$ cat config.mk
export PLATFORM = asap7
export DESIGN_NAME = calc_ctrl
export DESIGN_NICKNAME = d
export VERILOG_FILES = /design/src/rtl/calc_pkg.sv /design/src/rtl/calc_alu.sv /design/src/rtl/calc_ctrl.sv
export SDC_FILE = /design/constraint.sdc
export NUM_CORES = 1
export LEC_CHECK = 0
export ABC_AREA = 0
export BUFFER_PORTS_ARGS = -buffer_cell BUFx4_ASAP7_75t_R
export CELL_PAD_IN_SITES_DETAIL_PLACEMENT = 1
export CELL_PAD_IN_SITES_GLOBAL_PLACEMENT = 2
export CORE_MARGIN = 1.5
export CORE_UTILIZATION = 36
export CORNER = BC
export DETAILED_ROUTE_END_ITERATION = 10
export PLACE_DENSITY_LB_ADDON = 0.1
export SLEW_MARGIN = 20
export SYNTH_ARGS = -nofsm -noshare
export SYNTH_HDL_FRONTEND = slang
export SYNTH_SLANG_ARGS = --single-unit
$ cat constraint.sdc
# times in ps, capacitances in fF
create_clock -name ck -period 469 [get_ports ck]
set_input_delay 93.8 -clock ck [delete_from_list [all_inputs] [get_ports ck]]
set_output_delay 93.8 -clock ck [all_outputs]
set_load 0.5 [all_outputs]
$ cat src/rtl/calc_pkg.sv
// calc_pkg: key codes, op encoding and FSM state encoding shared by calc_ctrl and calc_alu
package calc_pkg;
  localparam logic [3:0] KEY_ADD = 4'd10;
  localparam logic [3:0] KEY_SUB = 4'd11;
  localparam logic [3:0] KEY_EQ = 4'd12;
  localparam logic [3:0] KEY_CLR = 4'd13;
  localparam logic [3:0] KEY_MUL = 4'd14;
  localparam logic [3:0] KEY_NONE = 4'd15;
  typedef enum logic [1:0] {OP_NONE, OP_ADD, OP_SUB, OP_MUL} op_t;
  typedef enum logic [2:0] {S_IDLE, S_WR_ENT, S_EXEC, S_WR_ACC, S_CLR0, S_CLR1} state_t;
endpackage

$ cat src/rtl/calc_alu.sv
// calc_alu: combinational accumulator op; multiplier only built when CALC_MUL_EN is defined
module calc_alu
  import calc_pkg::*;
(
  input  logic [15:0] a,
  input  logic [15:0] b,
  input  op_t         op,
  output logic [15:0] y,
  output logic        ovf
);
  logic [16:0] sum, dif;
  assign sum = {1'b0, a} + {1'b0, b};
  assign dif = {1'b0, a} - {1'b0, b};
`ifdef CALC_MUL_EN
  logic [31:0] prod;
  assign prod = {16'h0, a} * {16'h0, b};
  always_comb begin
    y = op == OP_ADD ? sum[15:0] : op == OP_SUB ? dif[15:0] : op == OP_MUL ? prod[15:0] : b;
    ovf = op == OP_ADD ? sum[16] : op == OP_SUB ? dif[16] : op == OP_MUL ? |prod[31:16] : 1'b0;
  end
`else
  always_comb begin
    y = op == OP_ADD ? sum[15:0] : op == OP_SUB ? dif[15:0] : b;
    ovf = op == OP_ADD ? sum[16] : op == OP_SUB ? dif[16] : 1'b0;
  end
`endif
endmodule

$ cat src/rtl/calc_ctrl.sv
// calc_ctrl: digit entry, op sequencing and regfile write/read control; CALC_MUL_EN enables key 14 '*'
module calc_ctrl
  import calc_pkg::*;
#(
  parameter logic [1:0] ACC_REG = 2'd0,
  parameter logic [1:0] ENT_REG = 2'd1
) (
  input  logic        ck,
  input  logic        res,
  input  logic [3:0]  key,
  input  logic        key_vld,
  output logic        busy,
  input  logic [15:0] rf_q,
  output logic [15:0] rf_d,
  output logic [1:0]  rf_wsel,
  output logic [1:0]  rf_rsel,
  output logic        rf_we,
  output logic [15:0] disp,
  output logic        err
);
`ifdef CALC_MUL_EN
  localparam logic MUL_EN = 1'b1;
`else
  localparam logic MUL_EN = 1'b0;
`endif
  state_t state, nxt;
  logic [15:0] entry, res_r, alu_y;
  logic [19:0] ent_x10;
  logic acc, is_dig, is_op, alu_ovf;
  op_t pend_op, new_op, key_op;
  assign acc = key_vld && state == S_IDLE;
  assign is_dig = key < 4'd10;
  assign is_op = key == KEY_ADD || key == KEY_SUB || key == KEY_EQ || (MUL_EN && key == KEY_MUL);
  assign key_op = key == KEY_ADD ? OP_ADD : key == KEY_SUB ? OP_SUB : key == KEY_MUL ? OP_MUL : OP_NONE;
  assign ent_x10 = {4'h0, entry} * 20'd10 + {16'h0, key};
  calc_alu u_alu (.a(rf_q), .b(entry), .op(pend_op), .y(alu_y), .ovf(alu_ovf));
  always_ff @(posedge ck or negedge res)
    if (!res) state <= S_IDLE;
    else state <= nxt;
  always_comb
    nxt = state == S_IDLE ? (acc && is_op ? S_WR_ENT : acc && key == KEY_CLR ? S_CLR0 : S_IDLE) :
          state == S_WR_ENT ? S_EXEC :
          state == S_EXEC ? S_WR_ACC :
          state == S_CLR0 ? S_CLR1 : S_IDLE;
  always_comb begin
    busy = state != S_IDLE;
    rf_we = !(state inside {S_WR_ENT, S_WR_ACC, S_CLR0, S_CLR1});
    rf_wsel = state inside {S_WR_ENT, S_CLR1} ? ENT_REG : state inside {S_WR_ACC, S_CLR0} ? ACC_REG : 2'd0;
    rf_d = state == S_WR_ENT ? entry : state == S_WR_ACC ? res_r : 16'h0;
    rf_rsel = ACC_REG;
  end
  always_ff @(posedge ck or negedge res)
    if (!res) begin
      entry <= '0;
      disp <= '0;
      err <= 1'b0;
      res_r <= '0;
      pend_op <= OP_NONE;
      new_op <= OP_NONE;
    end else begin
      // an overflowing digit leaves entry intact and only flags the error
      if (acc && is_dig) begin
        if (|ent_x10[19:16]) err <= 1'b1;
        else begin
          entry <= ent_x10[15:0];
          disp <= ent_x10[15:0];
        end
      end
      if (acc && is_op) new_op <= key_op;
      if (state == S_EXEC) begin
        res_r <= alu_y;
        if (alu_ovf) err <= 1'b1;
      end
      if (state == S_WR_ACC) begin
        disp <= res_r;
        entry <= '0;
        pend_op <= new_op;
      end
      if (state == S_CLR0) begin
        entry <= '0;
        disp <= '0;
        err <= 1'b0;
        pend_op <= OP_NONE;
      end
    end
endmodule

==> parameters.txt, run 1 <==
Parameter                              Value

Final layout
  Area taken by multi-input logic gates    67.8 sq um
  Share of cells above drive strength 1    40.6%
  Register Area    21.2 sq um
  Area growth from synthesis to final layout    10.9%
  Count of inserted antenna diode cells    0
  Filler instances    1,683
  End-of-flow core utilization    40.8%
  Post-layout net count    918

Floorplan
  Effective utilization at floorplan    36.7%
  Die span in x    19.5 microns
  # rows    60
  Die H    19.5 microns
  Die area    379 sq um
  Core Box Area    266 sq um
  I/O pin count    62

Setup path
  Largest delay share family, worst path    simple AND/OR/NAND/NOR gates
  Worst path cell trace    XNOR2x2 -> OR3x1 -> INVx1 -> FAx1 -> XOR2x2 -> XNOR2x2 -> XNOR2x2 -> NOR2x1 -> AND2x2 -> NAND3x1 -> OR4x1 -> OR5x1 -> NOR3x1 -> OA21x2 -> BUFx3 -> OR3x1 -> OA21x2
  Critical path class    flip-flop to flip-flop
  CP Launch Type    flip-flop
  First element of the critical path    entry[3]
  Top cell by count, worst path    XNOR2x2
  Slowest stage delay, CP    49 ps
  Library cell contributing the largest single delay on the critical path    DFFASRHQNx1
  Reg-to-reg startpoint    entry[3]
  Endpoint type of the worst setup path    flip-flop
  CP Max Fanout    15
  WP data arrival    489 ps
  Buffers and inverters on the worst path    2
  Data required, critical path    503 ps

Run
  Max_cap viols    0

Pwr
  Power density cells    21,500 nW/um^2
  Static Leak    69.0 nW
  Highest ir drop seen on vdd    0.00742 V

STA
  Post-layout minimum cycle time    454 ps
  Tcrit/Tclk final    96.9%
  Worst rel slew slack    47.1%
  Count of pins over their slew limit    0
  RSZ-0062 raised after global routing    false
  Number of hold violations in the final report    0
  Worst clock skew    3.46 ps
  Maximum achievable frequency    2200 MHz
  Actual transition at the worst max-transition pin    169 ps
  Tightest hold margin    38.7 ps
  Final setup vio count    0

CTS
  Worst skew pair latency    47 ps
  Buffers from clock root to sink, at most    2
  Postcts setup bufs    0
  Number of clock buffers inserted by TritonCTS    5
  Number of buffers added to fix hold violations after cts    0
  TritonCTS clock tree    done
  PostCTS Resize Cnt    0
  H-tree depth    2
  Clock Tree Root    BUFx4
  Sinks on Clock Net    56
  Clock-pin slew of the registers on the worst-case setup and hold paths    23 ps

GRT
  Total overflow reported by the global router    0
  Largest net degree at the start of global routing    57
  First-pass GRT wire length    4.12 mm
  Total routing usage reported by global routing    8.53%
  Vias in the first global route    7,150

Yosys
  Prevailing post-synth register cell    DFFASRHQNx1
  Average cell area after synthesis    0.124 sq um
  Synth cell types    46
  Gate count of the mapped netlist    789
  Ys async rst share    100%
  YS warnings    1
  Sequential fraction of the synthesis area    21.7%
  Number of synthesized register bits    56
  Post-synthesis instance area    97.7 sq um

Routing
  First-iteration detailed-routing DRC count    150
  Detailed Route WL    2.76 mm
  Residual DRC count    0
  Number of vias in the routed layout    7,676
  Antenna-violating nets left    0
  Pre-antenna DRT Iters    4
  Vias/cell    7.63
  WL/cell    2.75 microns

Place
  Final estimated routing congestion in global placement    0.571
  Post-DP HPWL    2.13 mm
  Count of buffers from port buffering    58

Min path
  Hold path startpoint    disp[2]
  Hold crit path type    flip-flop to flip-flop

Status
  Outcome    finished, final reports clean
power breakdown:
part	switching, mW	internal [mW]	total, mW
Sequential	0.114	0.294	0.408
Combinational	0.891	0.936	1.83
Clock	0.0623	0.0284	0.0907
Total	1.07	1.26	2.33
layout make-up:
| type | instances | share of cell area (%) |
|---|---|---|
| multi-input combinational | 591 | 62.5 |
| sequential | 56 | 19.6 |
| timing repair buffer | 95 | 8.50 |
| tap | 120 | 3.23 |
| inverter | 78 | 3.19 |
| tie | 59 | 2.38 |
| clock buffer | 5 | 0.471 |
| clock inverter | 2 | 0.135 |
cell usage after synthesis (all sizes together), types with 9 or more instances:
| library cell | count | share of area (%) |
|---|---|---|
| INV | 78 | 3.5 |
| BUF | 62 | 5.3 |
| XNOR2 | 59 | 9.7 |
| DFFASRHQN | 56 | 22 |
| AND2 | 51 | 4.6 |
| AO21 | 49 | 4.5 |
| NAND2 | 46 | 4.2 |
| OR3 | 41 | 3.7 |
| AND3 | 35 | 3.1 |
| NOR2 | 34 | 3.0 |
| MAJ | 32 | 4.3 |
| OA21 | 31 | 3.2 |
| OAI21 | 31 | 3.7 |
| XOR2 | 23 | 3.8 |
| OR2 | 22 | 2.0 |
| OA211 | 18 | 2.1 |
| AOI21 | 16 | 1.9 |
| OAI22 | 15 | 2.2 |
| AOI22 | 13 | 1.9 |
| AO32 | 10 | 1.2 |
| AO221 | 9 | 1.3 |
| AO22 | 9 | 1.2 |
| FA | 9 | 1.9 |
worst reg2reg max path: stages (launching register included):
cell	delay (ps)
DFFASRHQNx1	49
XNOR2x2	31
OR3x1	24
INVx1	10
FAx1	21
XOR2x2	31
XNOR2x2	21
XNOR2x2	28
NOR2x1	11
AND2x2	20
NAND3x1	13
OR4x1	35
OR5x1	37
NOR3x1	21
OA21x2	29
BUFx3	27
OR3x1	18
OA21x2	16
kinds of logic after synthesis:
group	count (synthesis)	share of synthesized area (%)
flip-flops	56	21.7
adder cells (fa/ha/maj)	41	6.18
AO/OA/AOI/OAI	217	26.3
XOR/XNOR	82	13.5
other	2	0.0895
AND/OR/NAND/NOR	251	23.4
buffers and inverters	140	8.86
state kept, by name (all words and copies together), names as in the netlist:
name and flops:
state 3, pend_op 2, new_op 2, res_r 16, disp 16, err 1, entry 16
path summary, 6_finish.rpt:
check                      slack, ps  cells after the start   endpoint
setup reg to reg                  15                     17   disp[12]
max in group asynchronous        366                      1  entry[13]
setup / recovery                  15                     17   disp[12]
hold reg to reg                   39                      1    disp[2]
min in group asynchronous         53                      1   res_r[0]
hold / removal                    39                      1    disp[2]
layout by cell type, fill, tap and decap left out, types with 34 or more instances in the layout:
master / n
INVx1: 75
BUFx4: 63
XNOR2x2: 59
DFFASRHQNx1: 56
TIEHIx1: 56
AND2x2: 50
NAND2x1: 45
AO21x1: 43
OR3x1: 41
BUFx3: 36
AND3x1: 35
NOR2x1: 34
layer usage:
metal | up-vias | GRT usage (%) | wire [microns]
M7 | - | 0 | 0
M6 | 0 | 0 | 0
M5 | 0 | 1.18 | 43
M4 | 45 | 1.59 | 139
M3 | 304 | 19.4 | 1490
M2 | 4511 | 18.7 | 1090
M1 | 2816 | - | -
through the flow:
step / setup TNS [ps] / total power, mW / setup WS, ps / cell area [sq um] / instances
floorplan: 0 / 1.96 / 2.95 / 100 / 846
global placement: -13.6 / 2.23 / -13.6 / 108 / 999
detailed placement: -16.3 / 2.24 / -16.3 / 108 / 999
CTS: 0 / 2.34 / 14.6 / 108 / 1006
global route: 0 / 2.41 / 4.98 / 108 / 1006
finish: 0 / 2.33 / 14.5 / 108 / 1006
(Power assumes the default switching activity.)
==> run 2: changes to the inputs <==
--- a/config.mk
+++ b/config.mk
@@ -12,8 +12,10 @@
 export CORE_MARGIN = 1.5
 export CORE_UTILIZATION = 36
 export CORNER = BC
+export CTS_CLUSTER_DIAMETER = 25
 export DETAILED_ROUTE_END_ITERATION = 10
 export PLACE_DENSITY_LB_ADDON = 0.1
+export RECOVER_POWER = 25
 export SLEW_MARGIN = 20
 export SYNTH_ARGS = -nofsm -noshare
 export SYNTH_HDL_FRONTEND = slang
==> constraint.sdc (replaced) <==
# times in ps, capacitances in fF
create_clock -name ck -period 370 [get_ports ck]
set_input_delay 74 -clock ck [delete_from_list [all_inputs] [get_ports ck]]
set_output_delay 74 -clock ck [all_outputs]
set_load 0.5 [all_outputs]
==> run 2 against run 1 <==
The flow now finishes with violations (negative setup slack). Sequential power grew 19%. Non-clock buffer count increased by 92. Fmax rose by 4.1%. Cell count rose by 9.4%. Sequential share of layout area fell by 1.7 points. Clock skew up 2.1 ps. Utilization is 3.8 points higher. Largest cell class unchanged.
==> parameters.txt, run 2 (same netlist as run 1, synthesis figures left out) <==
Parameter                              Value

Place
  Place WS    -85.5 ps (-69.2 ps)
  Final estimated routing congestion in global placement    0.569 (-0.30%)
  Dpl cell area    115 sq um (+6.9%)
  Placed Cells    1,075 (+7.6%)
  Count of buffers from port buffering    58 (unchanged)
  Post-DP HPWL    2.19 mm (+2.9%)

Setup path
  CP Max Fanout    8 (-7)
  Endpoint type of the worst setup path    flip-flop
  Worst path cell trace    XNOR2x2 -> OR3x1 -> INVx1 -> FAx1 -> BUFx3 -> AOI21x1 -> AO32x1 -> AO21x1 -> OAI21x1 -> AO32x1 -> OA211x2 -> XOR2x2 -> OR5x1 -> NOR3x1 -> OA21x2 -> BUFx6f -> AND3x1 -> AO21x2
  Slowest stage delay, CP    49 ps (about the same)
  Data required, critical path    405 ps (-98 ps)
  WP data arrival    471 ps (-17 ps)
  Buffers and inverters on the worst path    3 (+1)
  Critical path class    flip-flop to flip-flop
  Largest delay share family, worst path    compound AO/OA/AOI/OAI gates
  CP Launch Type    flip-flop
  Library cell contributing the largest single delay on the critical path    DFFASRHQNx1
  Top cell by count, worst path    AO32x1

Final layout
  Area growth from synthesis to final layout    21.2%
  Registers with the most flip-flops    disp: 16 flops, entry: 16 flops, res_r: 16 flops
  Commonest non-fill, non-tap cell in the layout    BUFx3
  Post-layout net count    1,012 (+10%)
  Commonest cells after routing, fill and taps aside    113 x BUFx3, 72 x INVx1, 62 x BUFx4
  Summed area of non-filler cells in the final layout    118 sq um (+9.3%)
  Filler instances    1,778 (+5.6%)
  Count of inserted antenna diode cells    0 (unchanged)
  Final standard cell count with taps included and fillers excluded    1,101 (+9.4%)
  Share of cells above drive strength 1    47.3% (+6.7 points)

CTS
  Number of clock buffers inserted by TritonCTS    5 (unchanged)
  Clock Tree Root    BUFx4
  TritonCTS clock tree    done
  Sinks on Clock Net    56 (unchanged)
  H-tree depth    2 (unchanged)
  Worst skew pair latency    50 ps (+3 ps)
  Buffers from clock root to sink, at most    2 (unchanged)
  Number of buffers added to fix hold violations after cts    0 (unchanged)
  Clock-pin slew of the registers on the worst-case setup and hold paths    26 ps (+3 ps)

Floorplan
  I/O pin count    62 (unchanged)
  Core Box Area    266 sq um (unchanged)
  Die H    19.5 microns (unchanged)
  Effective utilization at floorplan    36.7% (unchanged)
  Die area    379 sq um (unchanged)
  # rows    60 (unchanged)
  Die span in x    19.5 microns (unchanged)

STA
  RSZ-0062 raised after global routing    true
  Actual transition at the worst max-transition pin    209 ps (+39.9 ps)
  Maximum achievable frequency    2290 MHz (+4.1%)
  Worst rel slew slack    34.6% (-12 points)
  Number of hold violations in the final report    0 (unchanged)
  Post-layout minimum cycle time    436 ps (-18.0 ps)
  Tcrit/Tclk final    118% (+21 points)
  Count of pins over their slew limit    0 (unchanged)
  Final setup vio count    37 (+37)
  Tightest hold margin    39.7 ps (+0.932 ps)
  Setup slack after layout    -66.4 ps (-81.0 ps)
  Worst clock skew    5.51 ps (+2.05 ps)

Status
  Failing checks    negative setup slack
  Outcome    finished with violations

Pwr
  Power density cells    27,700 nW/um^2 (+29%)
  Static Leak    82.0 nW (+19%)
  Highest ir drop seen on vdd    0.00764 V (+3.0%)

Routing
  First-iteration detailed-routing DRC count    132 (-12%)
  Residual DRC count    0 (unchanged)
  Pre-antenna DRT Iters    4 (unchanged)
  Antenna-violating nets left    0 (unchanged)
  Vias/cell    7.28 (-4.6%)
  Detailed Route WL    2.83 mm (+2.4%)
  Number of vias in the routed layout    8,012 (+4.4%)
  WL/cell    2.57 microns (-6.4%)

GRT
  Largest net degree at the start of global routing    57 (unchanged)
  First-pass GRT wire length    4.31 mm (+4.5%)
  Total routing usage reported by global routing    8.83% (+0.30 points)
  Total overflow reported by the global router    0 (unchanged)
  Vias in the first global route    7,607 (+6.4%)

Min path
  Hold crit path type    flip-flop to flip-flop

Run
  Max_cap viols    0 (unchanged)
## run 2: final timing paths
path,from,slack (ps),to,cells after the start
worst max-delay path,entry[1],-66,entry[5],18
worst min-delay path,disp[1],40,disp[1],1
worst max register to register,entry[1],-66,entry[5],18
worst min register to register,disp[1],40,disp[1],1
max in group asynchronous,res,265,res_r[15],1
min in group asynchronous,res,56,disp[4],1
## run 2: final cells by class
| cell class | count | area, sq um | area share [%] |
|---|---|---|---|
| tie cells | 59 | 2.58 | 2.18 |
| clock buffers | 6 | 0.744 | 0.628 |
| flip-flops and latches | 56 | 21.2 | 17.9 |
| clock inverters | 2 | 0.204 | 0.172 |
| well taps | 120 | 3.50 | 2.95 |
| multi-input cells | 593 | 68.6 | 57.9 |
| repair buffers | 187 | 18.1 | 15.3 |
| inverters | 78 | 3.54 | 2.99 |
## run 2: what timing repair did
item	4_1_cts	5_1_grt
resized for setup	12	10
gates cloned	2	0
setup buffers	5	13
endpoints found under the setup margin	37	38
pin swaps	12	21
## run 2: power by group
part           internal, mW  leakage (nW)  switching [mW]
logic                  1.42          74.9            1.23
clock network        0.0559         0.772          0.0860
registers             0.372          6.32           0.111
total                  1.85          82.0            1.43
## run 2: metrics by stage
stage | TNS [ps] | power, mW | utilization [%]
after floorplan | -2421 | 2.50 | -
after global placement | -2037 | 3.05 | 43.3
after detailed placement | -2168 | 3.07 | 43.3
after CTS | -2142 | 3.26 | 44.1
after global routing | -2552 | 3.40 | 44.5
final | -2127 | 3.28 | 44.5
## run 2: per-layer routing
metal  global-route usage [%]  wire (microns)  up-vias  share of wire (%)
M7                          0               0        -                  0
M6                          0               0        0                  0
M5                      0.988              36        0                1.3
M1                          -               -     3007                  -
M4                       1.49             154       48                5.4
M2                       20.0            1120     4623                 40
M3                       19.8            1520      334                 54
==> run 3: changes to the inputs <==
--- a/config.mk
+++ b/config.mk
@@ -14,8 +14,9 @@
 export CORNER = BC
 export CTS_CLUSTER_DIAMETER = 25
 export DETAILED_ROUTE_END_ITERATION = 10
+export GPL_ROUTABILITY_DRIVEN = 0
 export PLACE_DENSITY_LB_ADDON = 0.1
-export RECOVER_POWER = 25
+export SKIP_LAST_GASP = 1
 export SLEW_MARGIN = 20
 export SYNTH_ARGS = -nofsm -noshare
 export SYNTH_HDL_FRONTEND = slang
==> run 3 against run 2 <==
The run still ends with negative setup slack unresolved. Design area about the same. Critical path depth unchanged. Register-to-register slack about the same. Critical path type unchanged.
==> parameters.txt, run 3 (same netlist as run 1, synthesis figures left out) <==
Parameter                              Value

Routing
  First-iteration detailed-routing DRC count    133 (+0.76%)
  Antenna-violating nets left    0 (unchanged)
  Number of vias in the routed layout    8,000 (-0.15%)
  WL/cell    2.57 microns (+0.11%)
  Residual DRC count    0 (unchanged)
  Vias/cell    7.27 (-0.15%)
  Detailed Route WL    2.83 mm (+0.11%)
  Pre-antenna DRT Iters    4 (unchanged)

STA
  Maximum achievable frequency    2290 MHz (-0.10%)
  Actual transition at the worst max-transition pin    160 ps (-49.2 ps)
  Setup slack after layout    -66.9 ps (-0.442 ps)
  Worst rel slew slack    50.0% (+15 points)
  Final setup vio count    37 (unchanged)
  Worst clock skew    5.55 ps (+0.0411 ps)
  Number of hold violations in the final report    0 (unchanged)
  Tcrit/Tclk final    118% (+0.12 points)
  Setup TNS    -2138 ps (-11.5 ps)
  Count of pins over their slew limit    0 (unchanged)
  Post-layout minimum cycle time    437 ps (+0.442 ps)
  Tightest hold margin    33.5 ps (-6.20 ps)
  RSZ-0062 raised after global routing    true

GRT
  First-pass GRT wire length    4.31 mm (unchanged)
  Vias in the first global route    7,607 (unchanged)
  Largest net degree at the start of global routing    57 (unchanged)
  Total routing usage reported by global routing    8.83% (unchanged)
  Total overflow reported by the global router    0 (unchanged)

CTS
  Worst skew pair latency    50 ps (about the same)
  Clock Tree Root    BUFx4
  H-tree depth    2 (unchanged)
  Sinks on Clock Net    56 (unchanged)
  Buffers from clock root to sink, at most    2 (unchanged)
  Clock-pin slew of the registers on the worst-case setup and hold paths    27 ps (about the same)
  TritonCTS clock tree    done
  Number of clock buffers inserted by TritonCTS    5 (unchanged)

Pwr
  Relative contribution of sequential cells to total power    14.7% (about the same)
  Portion of total power attributed to combinational logic    80.9% (about the same)
  Switching power total    1.43 mW (about the same)
  Power share of the clock group    4.3% (about the same)
  Static Leak    82.0 nW (about the same)
  Net switching share of the total power    43.6% (about the same)
  Highest ir drop seen on vdd    0.00765 V (+0.11%)
  Cell-internal power    1.85 mW (about the same)
  Overall Power    3.28 mW (about the same)
  Power density cells    27,700 nW/um^2 (about the same)

Setup path
  CP Launch Type    flip-flop
  Endpoint type of the worst setup path    flip-flop
  Library cell contributing the largest single delay on the critical path    DFFASRHQNx1
  Slowest stage delay, CP    49 ps (about the same)
  First element of the critical path    entry[1]
  CP Max Fanout    8 (unchanged)
  Critical path class    flip-flop to flip-flop
  Reg-to-reg startpoint    entry[1]
  Data required, critical path    405 ps (about the same)
  Top cell by count, worst path    AO32x1
  Worst path cell trace    XNOR2x2 -> OR3x1 -> INVx1 -> FAx1 -> BUFx3 -> AOI21x1 -> AO32x1 -> AO21x1 -> OAI21x1 -> AO32x1 -> OA211x2 -> XOR2x2 -> OR5x1 -> NOR3x1 -> OA21x2 -> BUFx6f -> AND3x1 -> AO21x2
  WP data arrival    472 ps (about the same)

Final layout
  Post-layout net count    1,012 (unchanged)
  Share of cells above drive strength 1    47.3% (unchanged)
  Count of inserted antenna diode cells    0 (unchanged)
  Register Area    21.2 sq um (unchanged)
  End-of-flow core utilization    44.6% (about the same)
  Filler instances    1,778 (unchanged)
  Commonest cells after routing, fill and taps aside    113 x BUFx3, 72 x INVx1, 63 x BUFx4
  Registers with the most flip-flops    disp: 16 flops, entry: 16 flops, res_r: 16 flops
  Commonest non-fill, non-tap cell in the layout    BUFx3
  Area taken by multi-input logic gates    68.6 sq um (unchanged)
  Summed area of non-filler cells in the final layout    118 sq um (about the same)
  Area growth from synthesis to final layout    21.2% (about the same)

Floorplan
  Die span in x    19.5 microns (unchanged)
  # rows    60 (unchanged)
  Die H    19.5 microns (unchanged)
  Core Box Area    266 sq um (unchanged)
  Effective utilization at floorplan    36.7% (unchanged)
  Die area    379 sq um (unchanged)
  I/O pin count    62 (unchanged)

Status
  Failing checks    negative setup slack
  Outcome    finished with violations

Place
  Count of buffers from port buffering    58 (unchanged)
  Post-DP HPWL    2.19 mm (unchanged)
  Dpl cell area    115 sq um (unchanged)

Run
  Max_cap viols    0 (unchanged)

Min path
  Hold crit path type    input pin to asynchronous set/reset pin
## run 3: timing repair
action / 4_1_cts / 5_1_grt
gates cloned: 2 / 0
pin swaps: 12 / 20
hold buffers: 0 / 0
setup endpoints to repair: 37 / 38
setup buffers: 5 / 13
hold endpoints to repair: 0 / 0
gates resized for setup: 12 / 10
## run 3: worst paths after layout
| path | endpoint | slack [ps] | depth (start not counted) |
|---|---|---|---|
| max | entry[5] | -67 | 18 |
| min | disp[4] | 33 | 1 |
| max reg2reg | entry[5] | -67 | 18 |
| min reg2reg | disp[1] | 40 | 1 |
| max in group asynchronous | res_r[15] | 294 | 1 |
| min in group ck | disp[1] | 40 | 1 |
## run 3: metrics by stage
step / instances / setup slack (ps)
3_5_place_dp: 1075 / -85.5
2_1_floorplan: 846 / -81.8
5_1_grt: 1101 / -79.8
3_3_place_gp: 1075 / -85.3
4_1_cts: 1090 / -68.2
6_report: 1101 / -66.9
## run 3: layout make-up
type | instances | area share [%]
multi-input cells | 593 | 57.9
flip-flops and latches | 56 | 17.9
repair buffers | 187 | 15.3
inverters | 78 | 2.99
well taps | 120 | 2.95
tie cells | 59 | 2.18
clock buffers | 6 | 0.628
clock inverters | 2 | 0.172
## run 3: per-layer routing
metal	part of all wire, %	routed length (microns)	up-vias	GRT usage [%]
M4	5.1	144	48	1.49
M1	-	-	3007	-
M6	0	0	0	0
M5	1.3	36	0	0.988
M7	0	0	-	0
M3	54	1520	314	19.8
M2	40	1130	4631	20.0
## run 3: worst max-delay path: cells and delay by family, from the launching register on
| family | cells | cell delay, ps |
|---|---|---|
| AOI/OAI and AO/OA | 8 | 154 |
| and+or+nand+nor | 4 | 92 |
| buffers and inverters | 3 | 52 |
| DFF | 1 | 49 |
| xor gates and xnor gates | 2 | 49 |
| adders and majority gates | 1 | 20 |
## run 3: power by group through the flow
stage          clock network [mW]  registers [mW]  logic (mW)
3_3_place_gp                    0           0.489        2.56
6_report                    0.142           0.483        2.65
3_5_place_dp                    0           0.492        2.58
5_1_grt                     0.150           0.492        2.76
2_1_floorplan                   0           0.459        2.04
4_1_cts                     0.145           0.484        2.64
